--- config.mk ---
export PLATFORM = ihp-sg13g2
export DESIGN_NAME = uart_rst_ack
export DESIGN_NICKNAME = d
export VERILOG_FILES = /design/src/rtl/uart_rst_ack.sv
export SDC_FILE = /design/constraint.sdc
export NUM_CORES = 1
export LEC_CHECK = 0
export BUFFER_PORTS_ARGS = -buffer_cell sg13g2_buf_2
export CAP_MARGIN = 20
export CORE_UTILIZATION = 45
export CTS_BUF_LIST = sg13g2_buf_8
export DETAILED_ROUTE_END_ITERATION = 6
export GPL_ROUTABILITY_DRIVEN = 0
export PLACE_DENSITY = 0.7
export SETUP_SLACK_MARGIN = 0.5
export SLEW_MARGIN = 20
export SYNTH_ARGS = -nofsm -noshare
export SYNTH_HDL_FRONTEND = slang
export SYNTH_SLANG_ARGS = --single-unit
--- constraint.sdc ---
create_clock -name CLK -period 2.6 [get_ports CLK]
set_clock_uncertainty 0.15 [all_clocks]
set_input_delay 0.39 -clock CLK [delete_from_list [all_inputs] [get_ports CLK]]
set_output_delay 0.39 -clock CLK [all_outputs]
set_load 0.02 [all_outputs]
--- src/rtl/uart_rst_ack.sv ---
// Responder for the UART reset sequencer: checks CLK_RST/MOD_RST ordering and hold times, then raises READY after a settle window.
// Optional settle-completion counter output RST_CNT is enabled by defining UART_RST_ACK_STATS_EN.
module uart_rst_ack #(
    parameter int unsigned MIN_CLK_HOLD = 2,
    parameter int unsigned MIN_MOD_HOLD = 200,
    parameter int unsigned SETTLE_CYC   = 16
) (
    input  logic       CLK,
    input  logic       RST,
    input  logic       CLK_RST,
    input  logic       MOD_RST,
    output logic       READY,
    output logic       ERR,
    output logic [1:0] ERR_CODE,
`ifdef UART_RST_ACK_STATS_EN
    output logic [7:0] RST_CNT,
`endif
    output logic [2:0] STATE
);

    // state      | meaning
    // WAIT_RST   | idle after RST, waiting for the sequencer to assert resets
    // CLK_HOLD   | both resets high, timing the common hold
    // MOD_HOLD   | module reset high alone, timing its hold
    // SETTLE     | both released, waiting SETTLE_CYC before READY
    // READY      | UART released and settled
    // ERROR      | sticky protocol violation, left only by RST
    typedef enum logic [2:0] {
        S_WAIT_RST = 3'd0,
        S_CLK_HOLD = 3'd1,
        S_MOD_HOLD = 3'd2,
        S_SETTLE   = 3'd3,
        S_READY    = 3'd4,
        S_ERROR    = 3'd5
    } state_t;

    localparam logic [7:0] L_MIN_CLK = 8'(MIN_CLK_HOLD);
    localparam logic [7:0] L_MIN_MOD = 8'(MIN_MOD_HOLD);
    localparam logic [7:0] L_SETTLE  = 8'(SETTLE_CYC);

    localparam logic [1:0] L_ERR_ORPHAN = 2'd1;
    localparam logic [1:0] L_ERR_HOLD   = 2'd2;
    localparam logic [1:0] L_ERR_ORDER  = 2'd3;

    state_t     r_state;
    logic [7:0] r_cnt;
    logic       r_ready;
    logic       r_err;
    logic [1:0] r_err_code;

    state_t     w_nxt;
    logic       w_set_err;
    logic [1:0] w_code;
    logic [1:0] w_cm;

    assign w_cm = {CLK_RST, MOD_RST};

    always_comb begin
        w_nxt     = r_state;
        w_set_err = 1'b0;
        w_code    = 2'd0;
        case (r_state)
            S_WAIT_RST, S_SETTLE: begin
                case (w_cm)
                    2'b11: w_nxt = S_CLK_HOLD;
                    2'b10: begin
                        w_set_err = 1'b1;
                        w_code    = L_ERR_ORPHAN;
                    end
                    2'b01: w_nxt = S_MOD_HOLD;
                    default: begin
                        if (r_state == S_SETTLE && r_cnt == L_SETTLE) begin
                            w_nxt = S_READY;
                        end
                    end
                endcase
            end
            S_CLK_HOLD: begin
                if (!MOD_RST) begin
                    w_set_err = 1'b1;
                    w_code    = L_ERR_ORDER;
                end else if (!CLK_RST) begin
                    if (r_cnt >= L_MIN_CLK) begin
                        w_nxt = S_MOD_HOLD;
                    end else begin
                        w_set_err = 1'b1;
                        w_code    = L_ERR_HOLD;
                    end
                end
            end
            S_MOD_HOLD: begin
                case (w_cm)
                    2'b11: w_nxt = S_CLK_HOLD;
                    2'b10: begin
                        w_set_err = 1'b1;
                        w_code    = L_ERR_ORPHAN;
                    end
                    2'b00: begin
                        if (r_cnt >= L_MIN_MOD) begin
                            w_nxt = S_SETTLE;
                        end else begin
                            w_set_err = 1'b1;
                            w_code    = L_ERR_HOLD;
                        end
                    end
                    default: w_nxt = S_MOD_HOLD;
                endcase
            end
            S_READY: begin
                case (w_cm)
                    2'b11: w_nxt = S_CLK_HOLD;
                    2'b01: w_nxt = S_MOD_HOLD;
                    2'b10: begin
                        w_set_err = 1'b1;
                        w_code    = L_ERR_ORPHAN;
                    end
                    default: w_nxt = S_READY;
                endcase
            end
            S_ERROR: w_nxt = S_ERROR;
            default: begin
                w_set_err = 1'b1;
                w_code    = L_ERR_ORDER;
            end
        endcase
        if (w_set_err) begin
            w_nxt = S_ERROR;
        end
    end

    always_ff @(posedge CLK) begin
        if (RST) begin
            r_state    <= S_WAIT_RST;
            r_cnt      <= 8'd0;
            r_ready    <= 1'b0;
            r_err      <= 1'b0;
            r_err_code <= 2'd0;
        end else begin
            r_state <= w_nxt;
            if (w_nxt != r_state) begin
                r_cnt <= 8'd1;
            end else if (r_cnt != 8'hFF) begin
                r_cnt <= r_cnt + 8'd1;
            end
            r_ready <= (w_nxt == S_READY);
            r_err   <= (w_nxt == S_ERROR);
            // ERROR never sets w_set_err, so the first cause is kept
            if (w_set_err) begin
                r_err_code <= w_code;
            end
        end
    end

`ifdef UART_RST_ACK_STATS_EN
    logic [7:0] r_rst_cnt;

    always_ff @(posedge CLK) begin
        if (RST) begin
            r_rst_cnt <= 8'd0;
        end else if (r_state == S_SETTLE && w_nxt == S_READY && r_rst_cnt != 8'hFF) begin
            r_rst_cnt <= r_rst_cnt + 8'd1;
        end
    end

    assign RST_CNT = r_rst_cnt;
`endif

    assign READY    = r_ready;
    assign ERR      = r_err;
    assign ERR_CODE = r_err_code;
    assign STATE    = r_state;

endmodule

Word-level counts from Yosys, hierarchy flattened
Index checks and enable logic that the tools add are counted.
Word-level totals
  register bits: 15
  bits of input ports: 4
Operators by class
  add/subtract/negate cells: 1
  order comparisons: 2
  equality and inequality tests: 13
  multiplexer cells: 26
  reduce and logical (&&, ||, !) cells: 7
Operators with widths (number)
  $pmux W3 S3: 3
  $mux W3: 6
  $pmux W3 S5: 1
  $eq A3 B3 Y1 const B: 4
  $add A8 B1 Y8 const B: 1
  $eq A8 B5 Y1 const B: 1
  $ge A8 B2 Y1 const B: 1
  $ge A8 B8 Y1 const B: 1
  $mux W1: 8
  $mux W2: 4
  $ne A8 B8 Y1 const B: 1
  $pmux W2 S4: 1
  $eq A3 B2 Y1 const B: 2
  $eq A2 B2 Y1 const B: 2
  $pmux W1 S4: 1
  $pmux W2 S2: 1
  $reduce_or A2 Y1: 2
  $eq A3 B1 Y1 const B: 1
  $logic_not A3 Y1: 1
  $ne A3 B3 Y1: 1
  $reduce_or A3 Y1: 1
  $eq A2 B1 Y1 const B: 1
  $logic_not A2 Y1: 1
  $pmux W1 S2: 1
  2 further kinds: 2

Depth between registers and ports, before layout
Gate-level depths: netlist of run 1.
  depth after elaboration: 8
  gate-level depth with buffers: 9
  mapped depth without buffers: 7

Least setup slack after synthesis of run 1
Ideal clock, no wire load.
  path type: input port to flip-flop
  start: in CLK_RST
  end: reg r_cnt[5]
  library setup time: 0.127 ns
  data arrival time: 1.371 ns
  path slack: 0.952 ns
  cell stages on the path: 9
  path buffers: 2
  cell sequence: buf_4 -> or2_1 -> nor3_1 -> a22oi_1 -> nand4_1 -> mux2_2 -> nand4_1 -> buf_4 -> nor3_2
Between the ends
  word-level cells in the longest chain between the ends: 6
  elaborated cells between the ends (all ways): 18
  classes of those cells: 4 x eq/ne; 12 x mux; 2 x reduce/logical
Ends and longest elaborated chain
  start, declared: line 10  | input logic CLK_RST,
  $eq A2 B2 Y1, or another cell as far along: line 64, 92, 110
  $pmux W3 S3, or another cell as far along: line 110  | case (w_cm)
  $pmux W3 S5 / $pmux W1 S4 (equally long branches): line 62  | case (r_state)
  $mux W3 (*): line 126  | if (w_set_err) begin
  $ne A3 B3 Y1 (*): line 140  | if (w_nxt != r_state) begin
  $reduce_or A2 Y1 (no source line) (*)
  end signal, assigned: line 143  | r_cnt <= r_cnt + 8'd1;
  end, declared: line 46  | logic [7:0] r_cnt;
Every way passes the cells marked *; elsewhere a longest branch is shown, timed or not.
A chain may end at the register's enable or synchronous reset.

Worst setup path after layout of run 1
  start: reg r_state[1], in the netlist STATE[1]
  end: reg r_cnt[5]
Between the ends
  word-level cells in the longest chain between the ends: 8
  elaborated cells between the ends (all ways): 22
  classes of those cells: 6 x eq/ne; 11 x mux; 5 x reduce/logical
Ends and longest elaborated chain
  start, declared: line 45  | state_t r_state;
  start signal, assigned: line 139  | r_state <= w_nxt;
  $eq A3 B2 Y1: line 62, 72
  $logic_and A1 B1 Y1: line 72  | if (r_state == S_SETTLE && r_cnt == L_SETTLE) begin
  $mux W3: line 72
  $pmux W3 S3: line 64  | case (w_cm)
  $pmux W3 S5: line 62
  $mux W3: line 126
  $ne A3 B3 Y1 (*): line 140
  $reduce_or A2 Y1 (no source line) (*)
Marked as above.

==> run summary, run 1 <==
Global route
• vias in the first global route: 926
• pin count of the biggest net entering global routing: 9
• wire length of the first global-routing pass: 5230 µm
• grt ovf: 0
• All-Layer GR Usage: 5.00%
• antenna violations before repair: 0

Logic synthesis
• Seq cells post-synth: 15
• count of mapped cells out of synthesis: 120
• sequential-to-total area share from yosys stat: 41.1%
• top-count cell post-synth: sg13g2_dfrbpq_1
• most common library cells after synthesis: sg13g2_dfrbpq_1 (15), sg13g2_nand2_1 (13), sg13g2_nor2_1 (11)
• ranking of synthesized cells by area: sg13g2_dfrbpq_1 (41%), sg13g2_nand2_1 (5.3%), sg13g2_nor2_1 (4.5%)
• post-synth top area cell: sg13g2_dfrbpq_1
• mean instance size in the synthesized netlist: 14.9 µm²
• Synth Warn #: 1
• post-synth cell types: 32
• predominant post-synthesis flop cell: sg13g2_dfrbpq_1
• Synth Cell Area: 0.00179 mm²
• area share of the largest cell type after synthesis: 41.1%

Clock tree
• Hold-fix buffers, CTS: 0
• number of levels the H-tree was split into: 2
• Skew-Pair Late Insertion Delay: 0.14 ns
• CTS tree: built
• register clock-pin slew on the reported worst setup and hold paths: 0.02 ns
• total clock sinks: 15
• maximum buffer depth of the clock tree: 2
• number of gates given a new drive strength after cts: 0
• number of buffers added by the clock tree synthesis step: 5
• Root Buffer Master: sg13g2_buf_8
• number of buffers added for setup after CTS: 0

Cells and area
• nets@finish: 156
• layout overhead on the synthesized area: 15.5%
• share of layout cells above drive strength 1: 13.9%
• number of inserted diodes: 0
• post-layout instance count excluding filler cells: 151

STA
• shortest period the worst path allows: 1.77 ns
• maximum frequency from static timing analysis: 0.565 GHz
• pins over their fanout limit: 0
• setup TNS: 0 ns
• hold violation total from the final report: 0
• number of pins exceeding their max-slew limit in the final report: 0
• Final setup viols: 0
• worst hold-check slack: 0.147 ns
• fin worst setup slack: 0.829 ns
• Tcrit/Tclk final: 68.1%
• relative slew slack: 91.7%
• measured slew at the worst slew-check pin: 0.209 ns
• unrepaired setup endpoints after global routing: no

Placed design
• Buffers on Ports: 10
• DP Cell Count: 143
• Post-Place Worst Slack: 0.567 ns
• DP Wirelength: 2270 µm

Floorplan
• floorplan row count: 16
• Die H: 98.1 µm
• total core area: 0.00377 mm²
• Top-Level Pins: 11
• Horiz. Die Dim: 98.1 µm
• TAP cells: 0
• starting utilization of the core area: 47.4%
• Die ar.: 0.00961 mm²

Drt
• number of vias in the routed layout: 920
• post-route ant nets: 0
• Pre-antenna DRT Iters: 4
• WL final: 3000 µm
• DR WL/cell: 19.8 µm
• DRC Markers: 0
• detailed-route vias per instance: 6.09
• Iter 0 DRT Violations: 52

Pwr
• static leakage power: 114 nW
• pwr/cell area: 353 mW/mm²
• Max VDD drop: 3000 µV
• power consumption: 0.729 mW

Critical path
• Setup crit start kind: flop
• worst endpoint data arrival time: 1.63 ns
• internal reg-to-reg setup slack: 0.83 ns
• slowest stage delay, CP: 0.21 ns
• data required time at the worst endpoint: 2.46 ns
• cell chain of the critical path: buf_1 -> nand2b_2 -> nor3_1 -> a22oi_1 -> nand4_1 -> mux2_2 -> nand4_1 -> buf_2 -> nor3_2
• Setup crit end kind: flop
• most common cell type on the critical path: sg13g2_nand4_1
• critical path start-end classification: flop to flop
• highest-delay cell along the critical path: sg13g2_dfrbpq_1
• Critical Path Fanout Max: 7

Worst hold path
• Hold/Removal Path Class: flop to flop

Flow run
• max-cap violation count: 0

Outcome
• run status: completed

## area by class of cell
class	instances	area, µm²
Multi-Input combinational cell	97	953
Clock buffer	5	118
Timing Repair Buffer	16	136
Fill cell	218	1710
Tie cell	15	109
Inverter	2	10.9
Sequential cell	15	735
Clock inverter	1	5.44
## per-stage QoR
stage	instance area, µm²	util (%)
floorplan	1890	-
global placement	1930	51.1
detailed placement	1930	51.1
CTS	2050	54.3
global route	2070	54.8
finish	2070	54.8
## logic make-up (layout without fill, tap and decap cells)
group           Yosys count  in the layout  share of synthesized area (%)
mux                       1              1                           1.12
simple gates             71             71                           37.5
other cells               1             15                          0.406
buf+inv                   7             24                           5.27
flops                    15             15                           41.1
xor+xnor                  3              3                           2.43
compound gates           22             22                           12.2
## final timing paths
check	startpoint	endpoint	cells after the start
worst min register to register	ERR_CODE[1]$_SDFFE_PP0P_	ERR_CODE[1]$_SDFFE_PP0P_	2
worst max register to register	STATE[1]$_SDFF_PP0_	r_cnt[5]$_SDFFE_PP0P_	9
worst min-delay path	ERR_CODE[1]$_SDFFE_PP0P_	ERR_CODE[1]$_SDFFE_PP0P_	2
worst max-delay path	STATE[1]$_SDFF_PP0_	r_cnt[5]$_SDFFE_PP0P_	9
## registers in the layout (all words and copies together), names as in the netlist
register and cells:
r_cnt 8, STATE 3, ERR_CODE 2, ERR 1, READY 1
## worst max-delay path: cells and delay by family (launching register included)
family	cells	cell delay, ns
buffers and inverters	2	0.30
muxes	1	0.20
AOI/OAI and AO/OA	1	0.17
and+or+nand+nor	5	0.62
DFF	1	0.21
## cells in the final DEF (no fill, tap or decap), types with 3 or more instances in the layout
| cell type | Yosys | layout |
|---|---|---|
| sg13g2_a21oi_1 | 8 | 8 |
| sg13g2_a22oi_1 | 5 | 5 |
| sg13g2_and2_1 | 3 | 3 |
| sg13g2_and4_1 | 3 | 3 |
| sg13g2_buf_1 | 1 | 5 |
| sg13g2_buf_2 | 0 | 11 |
| sg13g2_buf_8 | 2 | 5 |
| sg13g2_dfrbpq_1 | 15 | 15 |
| sg13g2_inv_1 | 2 | 3 |
| sg13g2_nand2_1 | 13 | 13 |
| sg13g2_nand2b_1 | 5 | 5 |
| sg13g2_nand3_1 | 3 | 3 |
| sg13g2_nand4_1 | 5 | 5 |
| sg13g2_nor2_1 | 11 | 11 |
| sg13g2_nor2b_1 | 8 | 8 |
| sg13g2_nor3_1 | 7 | 7 |
| sg13g2_o21ai_1 | 7 | 7 |
| sg13g2_or2_1 | 3 | 3 |
| sg13g2_tiehi | 1 | 15 |
## where the power goes
group,internal [mW],switching (mW)
Sequential,0.347,0.0149
Clock,0.142,0.0653
Combinational,0.0679,0.0919
## layer usage
| metal | routed length, µm | vias up | global-route usage, % |
|---|---|---|---|
| Metal1 | - | 486 | - |
| Metal2 | 1570 | 402 | 13.6 |
| Metal3 | 1250 | 30 | 7.16 |
| Metal4 | 162 | 2 | 0.104 |
| Metal5 | 12 | - | 0 |
Note: power is estimated with default switching activity, not from simulation.
==> run 2, diff against run 1 <==
==> constraint.sdc (replaced) <==
create_clock -name CLK -period 1.7 [get_ports CLK]
set_clock_uncertainty 0.15 [all_clocks]
set_input_delay 0.255 -clock CLK [delete_from_list [all_inputs] [get_ports CLK]]
set_output_delay 0.255 -clock CLK [all_outputs]
set_load 0.02 [all_outputs]
==> run 2 against run 1 <==
Clock-buffer cell count did not move. Register-to-register slack got worse by 0.70 ns. Fmax rose by 13%. Total power rose by 64%. Sequential cell count did not move. Die area did not move. Core utilization rose by 6.6 points. Critical endpoint unchanged.
==> run summary, run 2 (synthesized netlist as in run 1, its figures left out) <==
Critical path
• Setup crit end kind: flop
• Setup crit start kind: flop
• Reg2Reg Depth: 10, +1
• startpoint of the most critical register-to-register path: STATE[1]$_SDFF_PP0_
• Reg2Reg Capture Point: r_cnt[5]$_SDFFE_PP0P_
• Critical Path Start: STATE[1]$_SDFF_PP0_
• internal reg-to-reg setup slack: 0.13 ns, -0.70 ns
• Critical Path Fanout Max: 7, unchanged
• data required time at the worst endpoint: 1.56 ns, -0.90 ns
• critical path start-end classification: flop to flop
• worst endpoint data arrival time: 1.43 ns, -0.20 ns
• endpoint of the worst setup timing path: r_cnt[5]$_SDFFE_PP0P_

Worst hold path
• Hold/Removal Path Class: flop to flop

Pwr
• Reg power frac: 46.0%, -3.6 points
• design internal power: 0.896 mW, +61%
• Max VDD drop: 9080 µV, +200%
• clock share of power: 27.6%, -0.9 points
• pwr/cell area: 516 mW/mm², +46%
• static leakage power: 102 nW, -10%
• power dissipated by switching net loads: 0.299 mW, +74%
• Combinational Power Share: 26.4%, +4.5 points
• Sw Ratio: 25.0%, +1.4 points

Cells and area
• share of layout cells above drive strength 1: 23.3%, +9.4 points
• register with the highest flop count: r_cnt
• nets@finish: 179, +15%
• commonest cells after routing, fill and taps aside: sg13g2_buf_1 (23), sg13g2_tiehi (15), sg13g2_buf_2 (15)
• number of inserted diodes: 0, unchanged
• layout overhead on the synthesized area: 29.4%
• flip-flop count of the largest register, all copies and words added: 8, unchanged
• post-layout instance count excluding filler cells: 176, +17%
• most frequent standard cell in the layout excluding fill and tap cells: sg13g2_buf_1
• end-of-flow core utilization: 61.3%, +6.6 points

Drt
• uppermost metal layer occupied by signal nets: Metal4
• number of vias in the routed layout: 989, +7.5%
• post-route ant nets: 0, unchanged
• detailed-route vias per instance: 5.62, -7.8%
• Pre-antenna DRT Iters: 4, unchanged
• Iter 0 DRT Violations: 124, +140%
• DR WL/cell: 20.2 µm, +1.8%
• wl on Metal2: 2010 µm, +28%
• wire length on Metal3: 1360 µm, +8.7%
• WL final: 3560 µm, +19%
• Routed Metal4 length: 187 µm, +15%
• DRC Markers: 0, unchanged

Clock tree
• register clock-pin slew on the reported worst setup and hold paths: 0.02 ns, about the same
• number of levels the H-tree was split into: 2, unchanged
• Root Buffer Master: sg13g2_buf_8
• Skew-Pair Late Insertion Delay: 0.14 ns, about the same
• number of buffers added by the clock tree synthesis step: 5, unchanged
• total clock sinks: 15, unchanged
• maximum buffer depth of the clock tree: 2, unchanged
• Hold-fix buffers, CTS: 0, unchanged
• CTS tree: built

STA
• maximum frequency from static timing analysis: 0.636 GHz, +13%
• hold violation total from the final report: 0, unchanged
• number of pins exceeding their max-slew limit in the final report: 0, unchanged
• pins over their fanout limit: 0, unchanged
• shortest period the worst path allows: 1.57 ns, -0.200 ns
• Tcrit/Tclk final: 92.4%, +24 points
• relative slew slack: 92.7%, +1.0 points
• measured slew at the worst slew-check pin: 0.183 ns, -0.0261 ns
• Final setup viols: 0, unchanged
• unrepaired setup endpoints after global routing: yes

Global route
• grt ovf: 0, unchanged
• antenna violations before repair: 0, unchanged
• wire length of the first global-routing pass: 5930 µm, +13%
• vias in the first global route: 992, +7.1%
• pin count of the biggest net entering global routing: 9, unchanged
• All-Layer GR Usage: 5.52%, +0.52 points

Floorplan
• Die ar.: 0.00961 mm², unchanged
• starting utilization of the core area: 47.4%, unchanged
• floorplan row count: 16, unchanged
• total core area: 0.00377 mm², unchanged
• Die H: 98.1 µm, unchanged
• Top-Level Pins: 11, unchanged
• TAP cells: 0, unchanged
• Horiz. Die Dim: 98.1 µm, unchanged

Placed design
• DP Wirelength: 2440 µm, +7.5%
• DP Cell Count: 150, +4.9%
• Buffers on Ports: 10, unchanged

Outcome
• run status: completed

Flow run
• max-cap violation count: 0, unchanged

## run 2: worst min path at each step
stage                                        start                  endpoint  depth (start not counted)
after detailed placement  ERR_CODE[1]$_SDFFE_PP0P_  ERR_CODE[1]$_SDFFE_PP0P_                          2
after global routing                           RST       STATE[0]$_SDFF_PP0_                          2
after CTS                 ERR_CODE[1]$_SDFFE_PP0P_  ERR_CODE[1]$_SDFFE_PP0P_                          2
after global placement    ERR_CODE[0]$_SDFFE_PP0P_  ERR_CODE[0]$_SDFFE_PP0P_                          2
after floorplan                                RST  ERR_CODE[0]$_SDFFE_PP0P_                          1
final                     ERR_CODE[1]$_SDFFE_PP0P_  ERR_CODE[1]$_SDFFE_PP0P_                          2
## run 2: cell type report
cell class / instances / area, µm²
Timing Repair Buffer: 39 / 318
Tie cell: 15 / 109
Sequential cell: 15 / 749
Fill cell: 207 / 1460
Clock buffer: 5 / 118
Multi-Input combinational cell: 97 / 994
Inverter: 2 / 10.9
Clock inverter: 3 / 16.3
## run 2: through the flow
step                power, mW  TNS (ns)  setup slack [ns]  area [µm²]  hold WS [ns]
floorplan               0.756         0             0.239        1940         0.158
global placement        0.806         0            0.0450        2000         0.141
detailed placement      0.810         0           0.00409        2000         0.146
finish                   1.20         0             0.129        2320         0.154
CTS                      1.17         0             0.144        2270         0.153
global route             1.26   -0.0131          -0.00939        2320         0.164
## run 2: power groups by stage
stage / clock, mW / sequential, mW / combinational [mW]
after floorplan: 0 / 0.567 / 0.188
after global placement: 0 / 0.552 / 0.254
after detailed placement: 0 / 0.553 / 0.257
after CTS: 0.333 / 0.550 / 0.291
after global routing: 0.351 / 0.554 / 0.352
final: 0.330 / 0.550 / 0.315
## run 2: critical path: stages, from the launching register on
cell and delay [ns]:
sg13g2_dfrbpq_2 0.20, sg13g2_buf_1 0.16, sg13g2_nor2b_1 0.13, sg13g2_a22oi_1 0.08
sg13g2_o21ai_1 0.06, sg13g2_a22oi_1 0.10, sg13g2_buf_2 0.11, sg13g2_o21ai_1 0.12
sg13g2_nand4_1 0.12, sg13g2_buf_2 0.14, sg13g2_nor3_2 0.09
## run 2: timing repair
action                     4_1_cts  5_1_grt
setup endpoints to repair       15       15
pin swaps                        8        5
setup buffers                   15        3
gates resized for setup          8        9
## run 2: routing by layer
metal	track usage (%)	up-vias
Metal3	7.27	31
Metal4	0.208	0
Metal5	0	-
Metal2	15.8	428
Metal1	-	530
